===== config.mk =====
export PLATFORM = ihp-sg13g2
export DESIGN_NAME = abc_unpack
export DESIGN_NICKNAME = d
export VERILOG_FILES = /design/src/rtl/abc_unpack.sv
export SDC_FILE = /design/constraint.sdc
export NUM_CORES = 1
export LEC_CHECK = 0
export ABC_CLOCK_PERIOD_IN_PS = 3500
export BUFFER_PORTS_ARGS = -buffer_cell sg13g2_buf_2
export CORE_UTILIZATION = 60
export DETAILED_ROUTE_END_ITERATION = 16
export MAX_ROUTING_LAYER = Metal4
export PLACE_DENSITY = 0.83
export SLEW_MARGIN = 5
export SYNTH_ARGS = -nofsm -noshare
export SYNTH_HDL_FRONTEND = slang
export SYNTH_SLANG_ARGS = --single-unit

===== constraint.sdc =====
create_clock -name clk -period 3.5 [get_ports clk]
set_clock_uncertainty 0.1 [all_clocks]
set_input_delay 0.175 -clock clk [delete_from_list [all_inputs] [get_ports clk]]
set_output_delay 0.175 -clock clk [all_outputs]
set_load 0.02 [all_outputs]

===== src/rtl/abc_unpack.sv =====
// abc_unpack: sequential inverse of the A*B+C multiply-add datapath.
// Given DATA = A*B + C with B and C known, recovers A = (DATA - C) / B
// with a restoring shift-subtract divider (one quotient bit per clock).
// It also returns the remainder and flags inputs that no L-bit
// (A, B, C) triple could have produced.
//
// Handshake: start is sampled only in IDLE; the accepting edge captures
// DATA/B/C and raises busy. start while busy is ignored (no queueing).
// busy stays high until the result edge, where done pulses for exactly
// one cycle alongside fresh A/R/err. start may be high in the done cycle
// and is accepted on that edge.
//
// Ports:
//   clk, rst   - clock; synchronous active-high reset
//   start      - request pulse, accepted in IDLE
//   DATA       - 2L-bit packed value to decode
//   B, C       - L-bit divisor and addend operands
//   A, R       - registered quotient and remainder
//   err        - registered invalid-input flag for the last transaction
//   busy, done - transaction in flight / one-cycle result strobe
//   state_dbg  - current FSM state (0 IDLE, 1 PREP, 2 DIV)
module abc_unpack #(
    parameter int lenght = 8
) (
    input  logic                  clk,
    input  logic                  rst,
    input  logic                  start,
    input  logic [2*lenght-1:0]   DATA,
    input  logic [lenght-1:0]     B,
    input  logic [lenght-1:0]     C,
    output logic [lenght-1:0]     A,
    output logic [lenght-1:0]     R,
    output logic                  err,
    output logic                  busy,
    output logic                  done,
    output logic [1:0]            state_dbg
);

    localparam int L  = lenght;
    localparam int CW = (L > 1) ? $clog2(L) : 1;

    typedef enum logic [1:0] {
        IDLE = 2'd0,
        PREP = 2'd1,
        DIV  = 2'd2
    } state_t;

    state_t state_q, state_d;

    logic [2*L-1:0] data_q, data_d;
    logic [L-1:0]   b_q, b_d, c_q, c_d;
    logic [L-1:0]   rem_q, rem_d, dvd_q, dvd_d, quo_q, quo_d;
    logic [CW-1:0]  cnt_q, cnt_d;
    logic [L-1:0]   a_d, r_d;
    logic           err_d, busy_d, done_d;

    // Operand check and first partial remainder.
    logic [2*L-1:0] n;
    logic           prep_err;
    assign n        = data_q - {{L{1'b0}}, c_q};
    assign prep_err = (b_q == '0) ||
                      (data_q < {{L{1'b0}}, c_q}) ||
                      (n[2*L-1:L] >= b_q);   // quotient would need > L bits

    // One restoring step. rem < B, so {rem, bit} <= 2B-1 fits in L+1 bits.
    logic [L:0]   ext, bext, trial;
    logic         take;
    logic [L-1:0] rem_nx, quo_nx;
    assign ext    = {rem_q, dvd_q[L-1]};
    assign bext   = {1'b0, b_q};
    assign trial  = ext - bext;
    assign take   = (ext >= bext);
    assign rem_nx = take ? trial[L-1:0] : ext[L-1:0];
    assign quo_nx = {quo_q[L-2:0], take};

    assign state_dbg = state_q;

    // State register
    always_ff @(posedge clk) begin
        if (rst) state_q <= IDLE;
        else     state_q <= state_d;
    end

    // Next-state logic
    always_comb begin
        state_d = state_q;
        case (state_q)
            IDLE:    if (start) state_d = PREP;
            PREP:    state_d = prep_err ? IDLE : DIV;
            DIV:     if (cnt_q == '0) state_d = IDLE;
            default: state_d = IDLE;
        endcase
    end

    // Datapath / output next values
    always_comb begin
        data_d = data_q;
        b_d    = b_q;
        c_d    = c_q;
        rem_d  = rem_q;
        dvd_d  = dvd_q;
        quo_d  = quo_q;
        cnt_d  = cnt_q;
        a_d    = A;
        r_d    = R;
        err_d  = err;
        busy_d = busy;
        done_d = 1'b0;
        case (state_q)
            IDLE: begin
                if (start) begin
                    data_d = DATA;
                    b_d    = B;
                    c_d    = C;
                    busy_d = 1'b1;
                end
            end
            PREP: begin
                if (prep_err) begin
                    err_d  = 1'b1;
                    a_d    = '0;
                    r_d    = '0;
                    done_d = 1'b1;
                    busy_d = 1'b0;
                end else begin
                    rem_d = n[2*L-1:L];
                    dvd_d = n[L-1:0];
                    quo_d = '0;
                    cnt_d = CW'(L - 1);
                end
            end
            DIV: begin
                rem_d = rem_nx;
                dvd_d = dvd_q << 1;
                quo_d = quo_nx;
                cnt_d = cnt_q - CW'(1);
                if (cnt_q == '0) begin
                    a_d    = quo_nx;
                    r_d    = rem_nx;
                    err_d  = 1'b0;
                    done_d = 1'b1;
                    busy_d = 1'b0;
                end
            end
            default: ;
        endcase
    end

    // Datapath / output registers
    always_ff @(posedge clk) begin
        if (rst) begin
            data_q <= '0;
            b_q    <= '0;
            c_q    <= '0;
            rem_q  <= '0;
            dvd_q  <= '0;
            quo_q  <= '0;
            cnt_q  <= '0;
            A      <= '0;
            R      <= '0;
            err    <= 1'b0;
            busy   <= 1'b0;
            done   <= 1'b0;
        end else begin
            data_q <= data_d;
            b_q    <= b_d;
            c_q    <= c_d;
            rem_q  <= rem_d;
            dvd_q  <= dvd_d;
            quo_q  <= quo_d;
            cnt_q  <= cnt_d;
            A      <= a_d;
            R      <= r_d;
            err    <= err_d;
            busy   <= busy_d;
            done   <= done_d;
        end
    end

endmodule


**Word-level counts from Yosys, hierarchy flattened**

Index checks and enable logic that the tools add are counted.

- Latch bits: 0
- Output and inout port bits: 21
- Word-level logic and storage cells: 64
- Memories kept: 0
- Bits in registers: 79
- Bits in read-only memories: 0
- Memory bits (writable): 0

- Shift-type cells: 0
- Multipliers: 0
- Reductions and logical operators: 12
- $add $sub $neg: 3
- Divide/modulo/power cells: 0
- Equal/unequal tests: 6
- Order comparisons: 3
- Bitwise gates (word level): 0
- Mux-type cells: 27

Operators by type and width:

| cell | count |
|---|---|
| 8-bit case mux with 2 select lines | 4 |
| 8-bit 2-to-1 mux | 6 |
| 16-bit by 8-bit < comparator with 1-bit output | 1 |
| 16-bit by 8-bit subtractor with 16-bit output | 1 |
| 7-bit case mux with 2 select lines | 1 |
| 9-bit by 8-bit greater-or-equal comparator with 1-bit output | 1 |
| 8-bit greater-or-equal comparator | 1 |
| 8-bit zero test | 1 |
| 2-bit inequality test, second input constant | 4 |
| 8-bit subtractor | 1 |
| 7-bit 2-to-1 mux | 1 |
| 1-bit 2-to-1 mux | 6 |
| 2-bit 2-to-1 mux | 3 |
| 2-bit case mux with 3 select lines | 1 |
| 3-bit case mux with 2 select lines | 1 |
| 2-bit AND reduction | 3 |
| 1-bit case mux with 2 select lines | 2 |
| 4-bit AND reduction | 1 |
| 3-bit zero test | 1 |
| 3-bit 2-to-1 mux | 1 |
| 1-bit case mux with 3 select lines | 1 |
| 3-bit AND reduction | 1 |
| 3-bit nonzero test | 1 |
| 3-bit by 1-bit subtractor with 3-bit output, second input constant | 1 |
| 5 further kinds | 6 |

**Logic depth before layout (Yosys ltp)**

Gate-level depths: netlist of run 1.

- Word-level depth: 5
- Gate-level depth with buffers: 17
- Depth with buffers taken out: 11

**Least setup slack after synthesis of run 1**

Ideal clock, no wire load.

- Path type: flip-flop to flip-flop
- Start: reg c_q[0]
- End: reg R[7]
- Period minus slack after synthesis: 2109 ps
- Required time: 3276 ps
- Slack: 1391 ps
- Data arrival time: 1885 ps
- Buffers on the path: 5
- Cell stages (with the launch flop): 17
- Library setup time: 124 ps
- Cell sequence: dfrbpq_1 -> nor2b_2 -> a221oi_1 -> or2_1 -> a21o_1 -> buf_1 -> or4_1 -> buf_2 -> or3_1 -> nand3_1 -> nand4_1 -> buf_8 -> a21oi_2 -> or2_1 -> buf_8 -> buf_16 -> a21oi_2

- Cells in the longest elaborated chain, start to end: 5

RTL lines:

| what | RTL line | text |
|---|---|---|
| from (decl) | 51 | `logic [L-1:0] b_q, b_d, c_q, c_d;` |
| from (signal assigned) | 154 | `c_q <= '0;` |
| from (signal assigned) | 167 | `c_q <= c_d;` |
| 16-bit by 8-bit subtractor with 16-bit output / 16-bit by 8-bit < comparator with 1-bit output (equally long branches) | 60, 62 |  |
| 8-bit greater-or-equal comparator / 1-bit logical OR (equally long branches) | 63, 61 |  |
| 1-bit logical OR * | 62 | `(data_q < {{L{1'b0}}, c_q}) \|\|` |
| 2-bit inequality test (no line) * | - |  |
| 3-bit AND reduction (no line) * | - |  |
| to (signal assigned) | 173 | `R <= r_d;` |
| to (decl) | 32 | `output logic [lenght-1:0] R,` |

Mark *: on every way between the ends. The rest lies on a longest branch, timed or not.
A chain may end at the register's enable or synchronous reset.

**Worst setup path after layout of run 1**

- Start: reg c_q[0]
- End: reg R[5]

Same word-level chain as after synthesis.

==> impl_metrics.toml, run 1 <==
[global_routing]
grt_start_max_net_pins = 17
globalRouteOverflowTotal = 0
globalRouteTotalUtil_pct = 13.87
antenna_found_initial = 0
first_global_vias = 4398
grt_first_pass_wirelength_um = 28170

[floorplanning]
boundaryPins = 56
number_of_tapcells = 0
initial_core_util_pct = 61.90
dieWidth_um = 155.4
std_cell_rows = 31
area_of_the_die_mm2 = 0.02416
fp.coreArea_mm2 = 0.01406
floorplan.die.height_um = 155.4

[layout]
n_antenna_cell = 0
fillers = 627
final_layout_size_suffix_gt1_share_pct = 11.90
finalNonFillerCells = 765
finalNetCount = 801
area_growth_syn_to_layout_pct = 20.97
final_cell_mix = "sg13g2_nand2_1 (114), sg13g2_dfrbpq_1 (79), sg13g2_tiehi (79)"
final_common_cell = "sg13g2_nand2_1"

[power]
internal_power_mw = 1.826
switching_share_pct = 21.91
total_leakage_power_nw = 283.4
clock_power_share_pct = 24.6
cellPowerDensity_mw_per_mm2 = 222.1
power.switching_mw = 0.5124
share_comb_of_total_power_pct = 18.3
irDropWorstVdd_mv = 2.890
share_seq_of_total_power_pct = 57.1

[yosys]
synth_area_leader_cell = "sg13g2_dfrbpq_1"
yosys_warnings = 1
yosys_register_bits = 79
post-synth-top-area-fraction_pct = 44.47
mappedNetlistArea_mm2 = 0.008704
synthTopCellsByArea = "sg13g2_dfrbpq_1 (44%), sg13g2_nand2_1 (9.5%), sg13g2_a21oi_1 (7.6%)"
synth_cells = 589
postSynthAreaPerCell_um2 = 14.78
yosysSeqAreaShare_pct = 44.47
yosys.cell_types.count = 36

[cts]
ctsRootBufferMaster = "sg13g2_buf_4"
cts-buffers-inserted = 17
cts_setup_buffers = 0
post_cts_resize_count = 0
clock_tree.buffer_depth = 2
htree_levels = 4
clkSlewWorstSetupHoldPaths_ps = 30
sink_count_of_the_clock_tree = 79
cts_tree = "done"
insertion_delay_ps = 330

[setup_path]
worst_setup_path_end_kind = "flop"
setup.worst_path.start_class = "flop"
criticalPathCategory = "flop to flop"
cp_max_fo = 8
critical_path_rt_ps = 3610
worst_path_most_repeated_cell = "sg13g2_nor3_2"
critical_path_arrival_ps = 3140
timing.critical_path.slowest_stage_cell = "sg13g2_nand4_1"
worstPathCellList = "nor2b_2 -> a221oi_1 -> o21ai_1 -> nor3_2 -> or4_1 -> or3_1 -> nand3_1 -> nand4_1 -> a21oi_2 -> or2_1 -> buf_1 -> nor3_2"
critical_path.max_stage_delay_ps = 420

[placed_design]
dp_hpwl_um = 13180
portBuffers = 55
post-place-cells = 714
gpl.final_weighted_congestion = 0.6015

[drt]
route.final.wire_length_um = 17360
metal3RoutedLength_um = 6755
first_iter_violations = 323
via_per_inst = 5.877
wl_metal2_um = 9667
drt.antenna.violating_nets = 0
dr_wl_metal4_um = 940
routed.top_layer = "Metal4"
detail_route.wl_per_cell_um = 22.70
dr.pass1.iters = 4
drc = 0
vias_after_detailed_routing = 4496

[status]
result_of_the_run = "complete, but fails checks"
failed_checks = "max-fanout violations"

[sta]
drv_fanout = 1
max_clock_freq_mhz = 330.3
setup_viol = 0
layout_min_cycle_time_ps = 3027
period_share_pct = 86.50
fin_hold_ws_ps = 97.12
timing.final.hold_violations = 0
rsz0062_at_grt = "no"
setup_tns_ps = 0
timing.final.max_slew_violations = 0
slew_headroom_pct = 80.21
worst_pin_slew_ps = 496.1

[hold_path]
hold_path_class = "primary input to flop"

[run]
max_cap_viol_count = 0
## per-stage QoR
step                      worst slack (ps)  util, %  cell area, µm²  power, mW
final                                472.6    74.88           10530      2.339
after global routing                 203.5    74.88           10530      2.433
after CTS                            502.1    74.88           10530      2.345
after detailed placement             525.3    68.22            9593      1.742
after global placement               738.4    68.22            9593      1.725
after floorplan                       1391        -            9270      1.669
## final cells by class
class	count	area, µm²	share of cell area (%)
repair buffers	125	1306	12.41
clock buffers	17	391.9	3.722
multi-input cells	446	4284	40.69
clock inverters	1	5.443	0.05170
tie cells	79	573.4	5.445
flip-flops and latches	79	3870	36.76
inverters	18	97.98	0.9305
## registers in the layout, summed over array words and instances (netlist names)
register,count
rem_q,8
err,1
A,8
busy,1
dvd_q,8
quo_q,7
state_dbg,2
data_q,16
done,1
c_q,8
b_q,8
cnt_q,3
R,8
## routing by layer
| layer | track usage, % | up-vias |
|---|---|---|
| Metal1 | - | 2319 |
| Metal4 | 0.3027 | 0 |
| Metal5 | - | - |
| Metal3 | 13.68 | 170 |
| Metal2 | 27.70 | 2007 |
## Yosys cell counts (all sizes together)
cell	number
nand3	25
mux2	5
buf	45
nand2	115
a22oi	4
or2	8
nand2b	24
and2	8
nor2b	23
tiehi	1
nand3b	8
a21o	5
or3	5
a221oi	7
dfrbpq	79
a21oi	80
inv	18
nand4	10
or4	3
nor4	8
o21ai	35
nor3	14
nor2	25
and3	1
xnor2	23
xor2	10
## cells by family after synthesis
family	after synthesis	synth area share, %
AND/OR/NAND/NOR	277	27.85
flip-flops	79	44.47
other	1	0.08339
buffers and inverters	63	6.233
XOR/XNOR	33	5.504
multiplexers	5	1.042
AO/OA/AOI/OAI	131	14.82
## path summary, 6_finish.rpt
check                                    end  slack, ps   start  cells after the start
worst max-delay path                    R[5]        470  c_q[0]                     12
worst min register to register          A[1]        200    A[1]                      2
worst max register to register          R[5]        470  c_q[0]                     12
worst min-delay path            state_dbg[0]        100   start                      3
## what timing repair did
action                                 in CTS  in global routing
endpoints found under the hold margin      34                  0
setup endpoints to repair                   0                  0
hold buffers                               33                  0
## power groups by stage
stage          combinational [mW]  sequential [mW]  clock, mW
2_1_floorplan               0.336             1.33          0
3_3_place_gp                0.381             1.34          0
3_5_place_dp                0.394             1.35          0
4_1_cts                     0.421             1.34      0.589
5_1_grt                     0.471             1.34      0.621
6_report                    0.428             1.34      0.575
## critical path, delay by kind of cell, from the launching register on
kind / cells / cell delay [ps]
and+or+nand+nor: 8 / 1610
buffers and inverters: 1 / 250
DFF: 1 / 190
AOI/OAI and AO/OA: 3 / 740
Note: power is estimated with default switching activity, not from simulation.
==> run 2: changes to the inputs <==
PLACE_DENSITY = default   (was 0.83)
PLACE_DENSITY_LB_ADDON = 0.05   (was default)
==> run 2 against run 1 <==
Compared with the run above:
- the run still ends with max-fanout violations unresolved
- via count fell by 3.3%
- global-route usage fell by 0.52 points
- total power barely moved
- largest cell class unchanged
==> impl_metrics.toml, run 2 (synthesis gave the netlist of run 1 again) <==
[sta]
period_share_pct = 83.98
drv_fanout = 1
timing.final.max_slew_violations = 0
max_clock_freq_mhz = 340.2
setup_tns_ps = 0
worst_pin_slew_ps = 489.7
rsz0062_at_grt = "no"
slew_headroom_pct = 80.47
setup_viol = 0
layout_min_cycle_time_ps = 2939
timing.final.hold_violations = 0

[global_routing]
busiest_layer = "Metal2"
grt.metal4_usage_pct = 0.6433
globalRoutemetal2Util_pct = 25.39
antenna_found_initial = 0
globalRouteTotalUtil_pct = 13.35
globalRouteOverflowTotal = 0
grt_first_pass_wirelength_um = 27320
first_global_vias = 4450
grt_start_max_net_pins = 17
globalRoutemetal3Util_pct = 13.87

[floorplanning]
number_of_tapcells = 0
std_cell_rows = 31
dieWidth_um = 155.4
area_of_the_die_mm2 = 0.02416
floorplan.die.height_um = 155.4
fp.coreArea_mm2 = 0.01406
boundaryPins = 56
initial_core_util_pct = 61.90

[layout]
largest_register = "data_q"
final_cell_mix = "sg13g2_nand2_1 (114), sg13g2_dfrbpq_1 (79), sg13g2_tiehi (79)"
final_layout_size_suffix_gt1_share_pct = 11.91
final_common_cell = "sg13g2_nand2_1"
n_antenna_cell = 0
finalNetCount = 800
area_growth_syn_to_layout_pct = 20.78
layout.cell_area.non_filler_mm2 = 0.01051
fillers = 635
largest_reg_flops = 16

[cts]
sink_count_of_the_clock_tree = 79
cts-buffers-inserted = 17
insertion_delay_ps = 330
clock_tree.buffer_depth = 2
ctsRootBufferMaster = "sg13g2_buf_4"
cts_tree = "done"
htree_levels = 4
postCtsHoldBufs = 32
cts_setup_buffers = 0
clkSlewWorstSetupHoldPaths_ps = 30
post_cts_resize_count = 0

[setup_path]
timing.reg2reg.setup_slack_ps = 560
regToRegStartpoint = "c_q[0]"
critical_path_arrival_ps = 3040
critical_path_rt_ps = 3610
worst_setup_path_end_kind = "flop"
setup.worst_path.start_class = "flop"
crit_path_start = "c_q[0]"
cp_max_fo = 8
criticalPathCategory = "flop to flop"
worstRegToRegCells = 12

[drt]
dr.pass1.iters = 4
first_iter_violations = 362
route.final.wire_length_um = 16770
via_per_inst = 5.692
drt.antenna.violating_nets = 0
vias_after_detailed_routing = 4349
drc = 0
detail_route.wl_per_cell_um = 21.95

[placed_design]
portBuffers = 55
gpl.final_weighted_congestion = 0.6222
dp_hpwl_um = 12920
place_area_mm2 = 0.009593

[hold_path]
min_from = "rst"
hold_path_class = "primary input to flop"
worst_hold_path.num_cells = 4

[status]
result_of_the_run = "complete, but fails checks"
failed_checks = "max-fanout violations"

[power]
total_leakage_power_nw = 281.5
cellPowerDensity_mw_per_mm2 = 222.6
irDropWorstVdd_mv = 3.990

[run]
max_cap_viol_count = 0
run 2: cell types whose count changed in the layout (fill, tap and decap cells not counted):
cell                  change
sg13g2_dlygate4sd3_1      -1
run 2: final cells by class:
cell class | count | area, µm² | share of cell area (%)
clock buffer | 17 | 391.9 | 3.728
clock inverter | 1 | 5.443 | 0.05178
inverter | 18 | 97.98 | 0.9320
multi-input combinational | 446 | 4284 | 40.75
sequential | 79 | 3870 | 36.81
tie | 79 | 573.4 | 5.454
timing repair buffer | 124 | 1290 | 12.27
run 2: where the power goes:
part	switching, mW	total [mW]	internal (mW)
sequential	0.0389	1.34	1.30
clock	0.233	0.578	0.345
combinational	0.242	0.427	0.185
total	0.514	2.34	1.83
run 2: stage by stage:
stage               std cells  power [mW]  utilization (%)  hold slack, ps  setup WS (ps)
detailed placement        714       1.745            68.22           191.6          597.3
finish                    764       2.340            74.76           52.08          560.6
floorplan                 667       1.669                -           175.1           1391
global route              764       2.436            74.76           47.84          339.0
CTS                       764       2.349            74.76           34.40          586.6
global placement          714       1.730            68.22           186.4          709.8
run 2: critical path, cell delays in order (launching register included):
cell             delay, ps
sg13g2_dfrbpq_1        200
sg13g2_nor2b_2         160
sg13g2_a221oi_1        160
sg13g2_o21ai_1         330
sg13g2_nor3_2          140
sg13g2_or4_1           310
sg13g2_or3_1           160
sg13g2_nand3_1          50
sg13g2_nand4_1         420
sg13g2_a21oi_2         220
sg13g2_or2_1           230
sg13g2_buf_1           260
sg13g2_nor3_2           90
run 2: path summary, 6_finish.rpt:
kind,end
max,R[5]
max reg2reg,R[5]
min reg2reg,A[1]
min,dvd_q[2]
run 2: metal layers:
| metal | wire, µm | up-vias |
|---|---|---|
| Metal1 | - | 2313 |
| Metal2 | 9305 | 1919 |
| Metal3 | 6704 | 117 |
| Metal4 | 757 | 0 |
| Metal5 | 0 | - |
==> run 3: changes to the inputs <==
ABC_CLOCK_PERIOD_IN_PS = 2850   (was 3500)
CORE_UTILIZATION = 59   (was 60)
clock period = 2.85 ns   (was 3.5 ns; I/O delays follow)
==> run 3 against run 2 <==
Compared with the run above:
- the run still ends with max-fanout violations unresolved
- highest routed layer unchanged
- clock power is 24% higher
- sequential share of layout area down 0.19 points
- largest cell class unchanged
- fmax up 15%
==> impl_metrics.toml, run 3 (synthesis gave the netlist of run 1 again) <==
[status]
result_of_the_run = "complete, but fails checks"
failed_checks = "max-fanout violations"

[floorplanning]
std_cell_rows = 31
floorplan.die.height_um = 156.5
initial_core_util_pct = 61.41
area_of_the_die_mm2 = 0.02448
fp.coreArea_mm2 = 0.01417
dieWidth_um = 156.5
boundaryPins = 56
number_of_tapcells = 0

[setup_path]
timing.reg2reg.setup_slack_ps = 290
worstPathBufferInverterCount = 1
cp_max_fo = 8
critical_path.max_stage_delay_ps = 310
critPathCapture = "R[5]"
reg2reg_to = "R[5]"
critical_path.top_delay_family = "simple AND/OR/NAND/NOR gates"
regToRegStartpoint = "c_q[0]"
worst_setup_path_end_kind = "flop"
crit_path_start = "c_q[0]"
cp_num_cells = 12
timing.critical_path.slowest_stage_cell = "sg13g2_nand4_1"
worstPathCellList = "nor2b_2 -> a221oi_1 -> or2_1 -> a21o_1 -> nor4_2 -> mux2_1 -> or4_1 -> nand4_1 -> a21oi_2 -> or2_1 -> buf_8 -> nor3_2"
setup.worst_path.start_class = "flop"
worstRegToRegCells = 12
worst_path_most_repeated_cell = "sg13g2_or2_1"
critical_path_rt_ps = 2970
criticalPathCategory = "flop to flop"
critical_path_arrival_ps = 2680

[drt]
vias_after_detailed_routing = 4343
via_per_inst = 5.655
detail_route.wl_per_cell_um = 21.57
first_iter_violations = 208
drc = 0
drt.antenna.violating_nets = 0
route.final.wire_length_um = 16560
dr.pass1.iters = 4

[global_routing]
grt_start_max_net_pins = 17
grt_first_pass_wirelength_um = 27550
globalRouteOverflowTotal = 0
antenna_found_initial = 0
first_global_vias = 4529
globalRouteTotalUtil_pct = 13.33

[sta]
setup_tns_ps = 0
rsz0062_at_grt = "no"
period_share_pct = 89.74
slew_headroom_pct = 84.22
timing.final.max_slew_violations = 0
timing.final.hold_violations = 0
layout_min_cycle_time_ps = 2558
setup_viol = 0
worst_pin_slew_ps = 395.7
drv_fanout = 1
max_clock_freq_mhz = 391.0

[cts]
htree_levels = 4
insertion_delay_ps = 330
cts_tree = "done"
cts-buffers-inserted = 17
ctsRootBufferMaster = "sg13g2_buf_4"
clock_tree.buffer_depth = 2
clkSlewWorstSetupHoldPaths_ps = 30
sink_count_of_the_clock_tree = 79

[placed_design]
dp_hpwl_um = 12640
portBuffers = 55
gpl.final_weighted_congestion = 0.5946

[layout]
post-route-util_pct = 74.55
register_area_mm2 = 0.003870
n_antenna_cell = 0
final_common_cell = "sg13g2_nand2_1"
largest_register = "data_q"
largest_reg_flops = 16
area_growth_syn_to_layout_pct = 21.41
fillers = 678
finalNetCount = 804
final_cell_mix = "sg13g2_nand2_1 (114), sg13g2_dfrbpq_1 (79), sg13g2_tiehi (79)"
final_layout_size_suffix_gt1_share_pct = 11.98
multi_input_area_mm2 = 0.004284

[power]
cellPowerDensity_mw_per_mm2 = 272.6
irDropWorstVdd_mv = 5.907
total_leakage_power_nw = 281.2

[run]
max_cap_viol_count = 0

[hold_path]
min_from = "start"
hold_path_class = "primary input to flop"
run 3: cell types whose count changed in the layout (fill, tap and decap cells not counted):
cell / before / now
sg13g2_dlygate4sd3_1: 32 / 33
sg13g2_buf_1: 37 / 39
sg13g2_buf_8: 16 / 17
run 3: metal layers:
layer	routed length (µm)	global-route usage, %	up-vias
Metal4	630	0.2240	0
Metal1	-	-	2329
Metal3	6543	14.02	88
Metal5	0	-	-
Metal2	9389	25.54	1926
run 3: final cells by class:
type / count / area share (%)
sequential: 79 / 36.62
tie: 79 / 5.426
multi-input combinational: 446 / 40.54
timing repair buffer: 128 / 12.72
inverter: 18 / 0.9272
clock buffer: 17 / 3.709
clock inverter: 1 / 0.05151
run 3: where the power goes:
group	total, mW	switching (mW)	internal, mW
registers	1.64	0.0482	1.59
clock network	0.715	0.291	0.424
logic	0.526	0.293	0.233
run 3: timing repair:
| action | 4_1_cts | 5_1_grt |
|---|---|---|
| gates resized for setup | 0 | 0 |
| setup buffers | 0 | 0 |
| hold endpoints to repair | 34 | 0 |
| hold buffers | 33 | 0 |
run 3: stage by stage:
stage                     hold slack [ps]  setup slack (ps)  total power [mW]  area (µm²)  std cells
final                               47.07             292.3             2.881       10570        768
after global placement              170.1             410.5             2.127        9631        717
after global routing                56.60             87.07             3.002       10570        768
after CTS                           46.02             307.9             2.892       10570        768
after floorplan                     148.3             740.8             2.050        9270        667
after detailed placement            170.4             345.6             2.144        9631        717
run 3: worst reg2reg max path: cells and delay by family (launching register included):
| family | cells | stage delay, ps |
|---|---|---|
| compound gates | 3 | 560 |
| simple gates | 7 | 1260 |
| mux | 1 | 160 |
| flops | 1 | 200 |
| buf+inv | 1 | 150 |
run 3: worst min path at each step:
| stage | depth (start not counted) | endpoint |
|---|---|---|
| after floorplan | 2 | b_q[0] |
| after global placement | 2 | R[0] |
| after detailed placement | 2 | R[6] |
| after CTS | 4 | c_q[2] |
| after global routing | 4 | c_q[2] |
| final | 3 | state_dbg[0] |
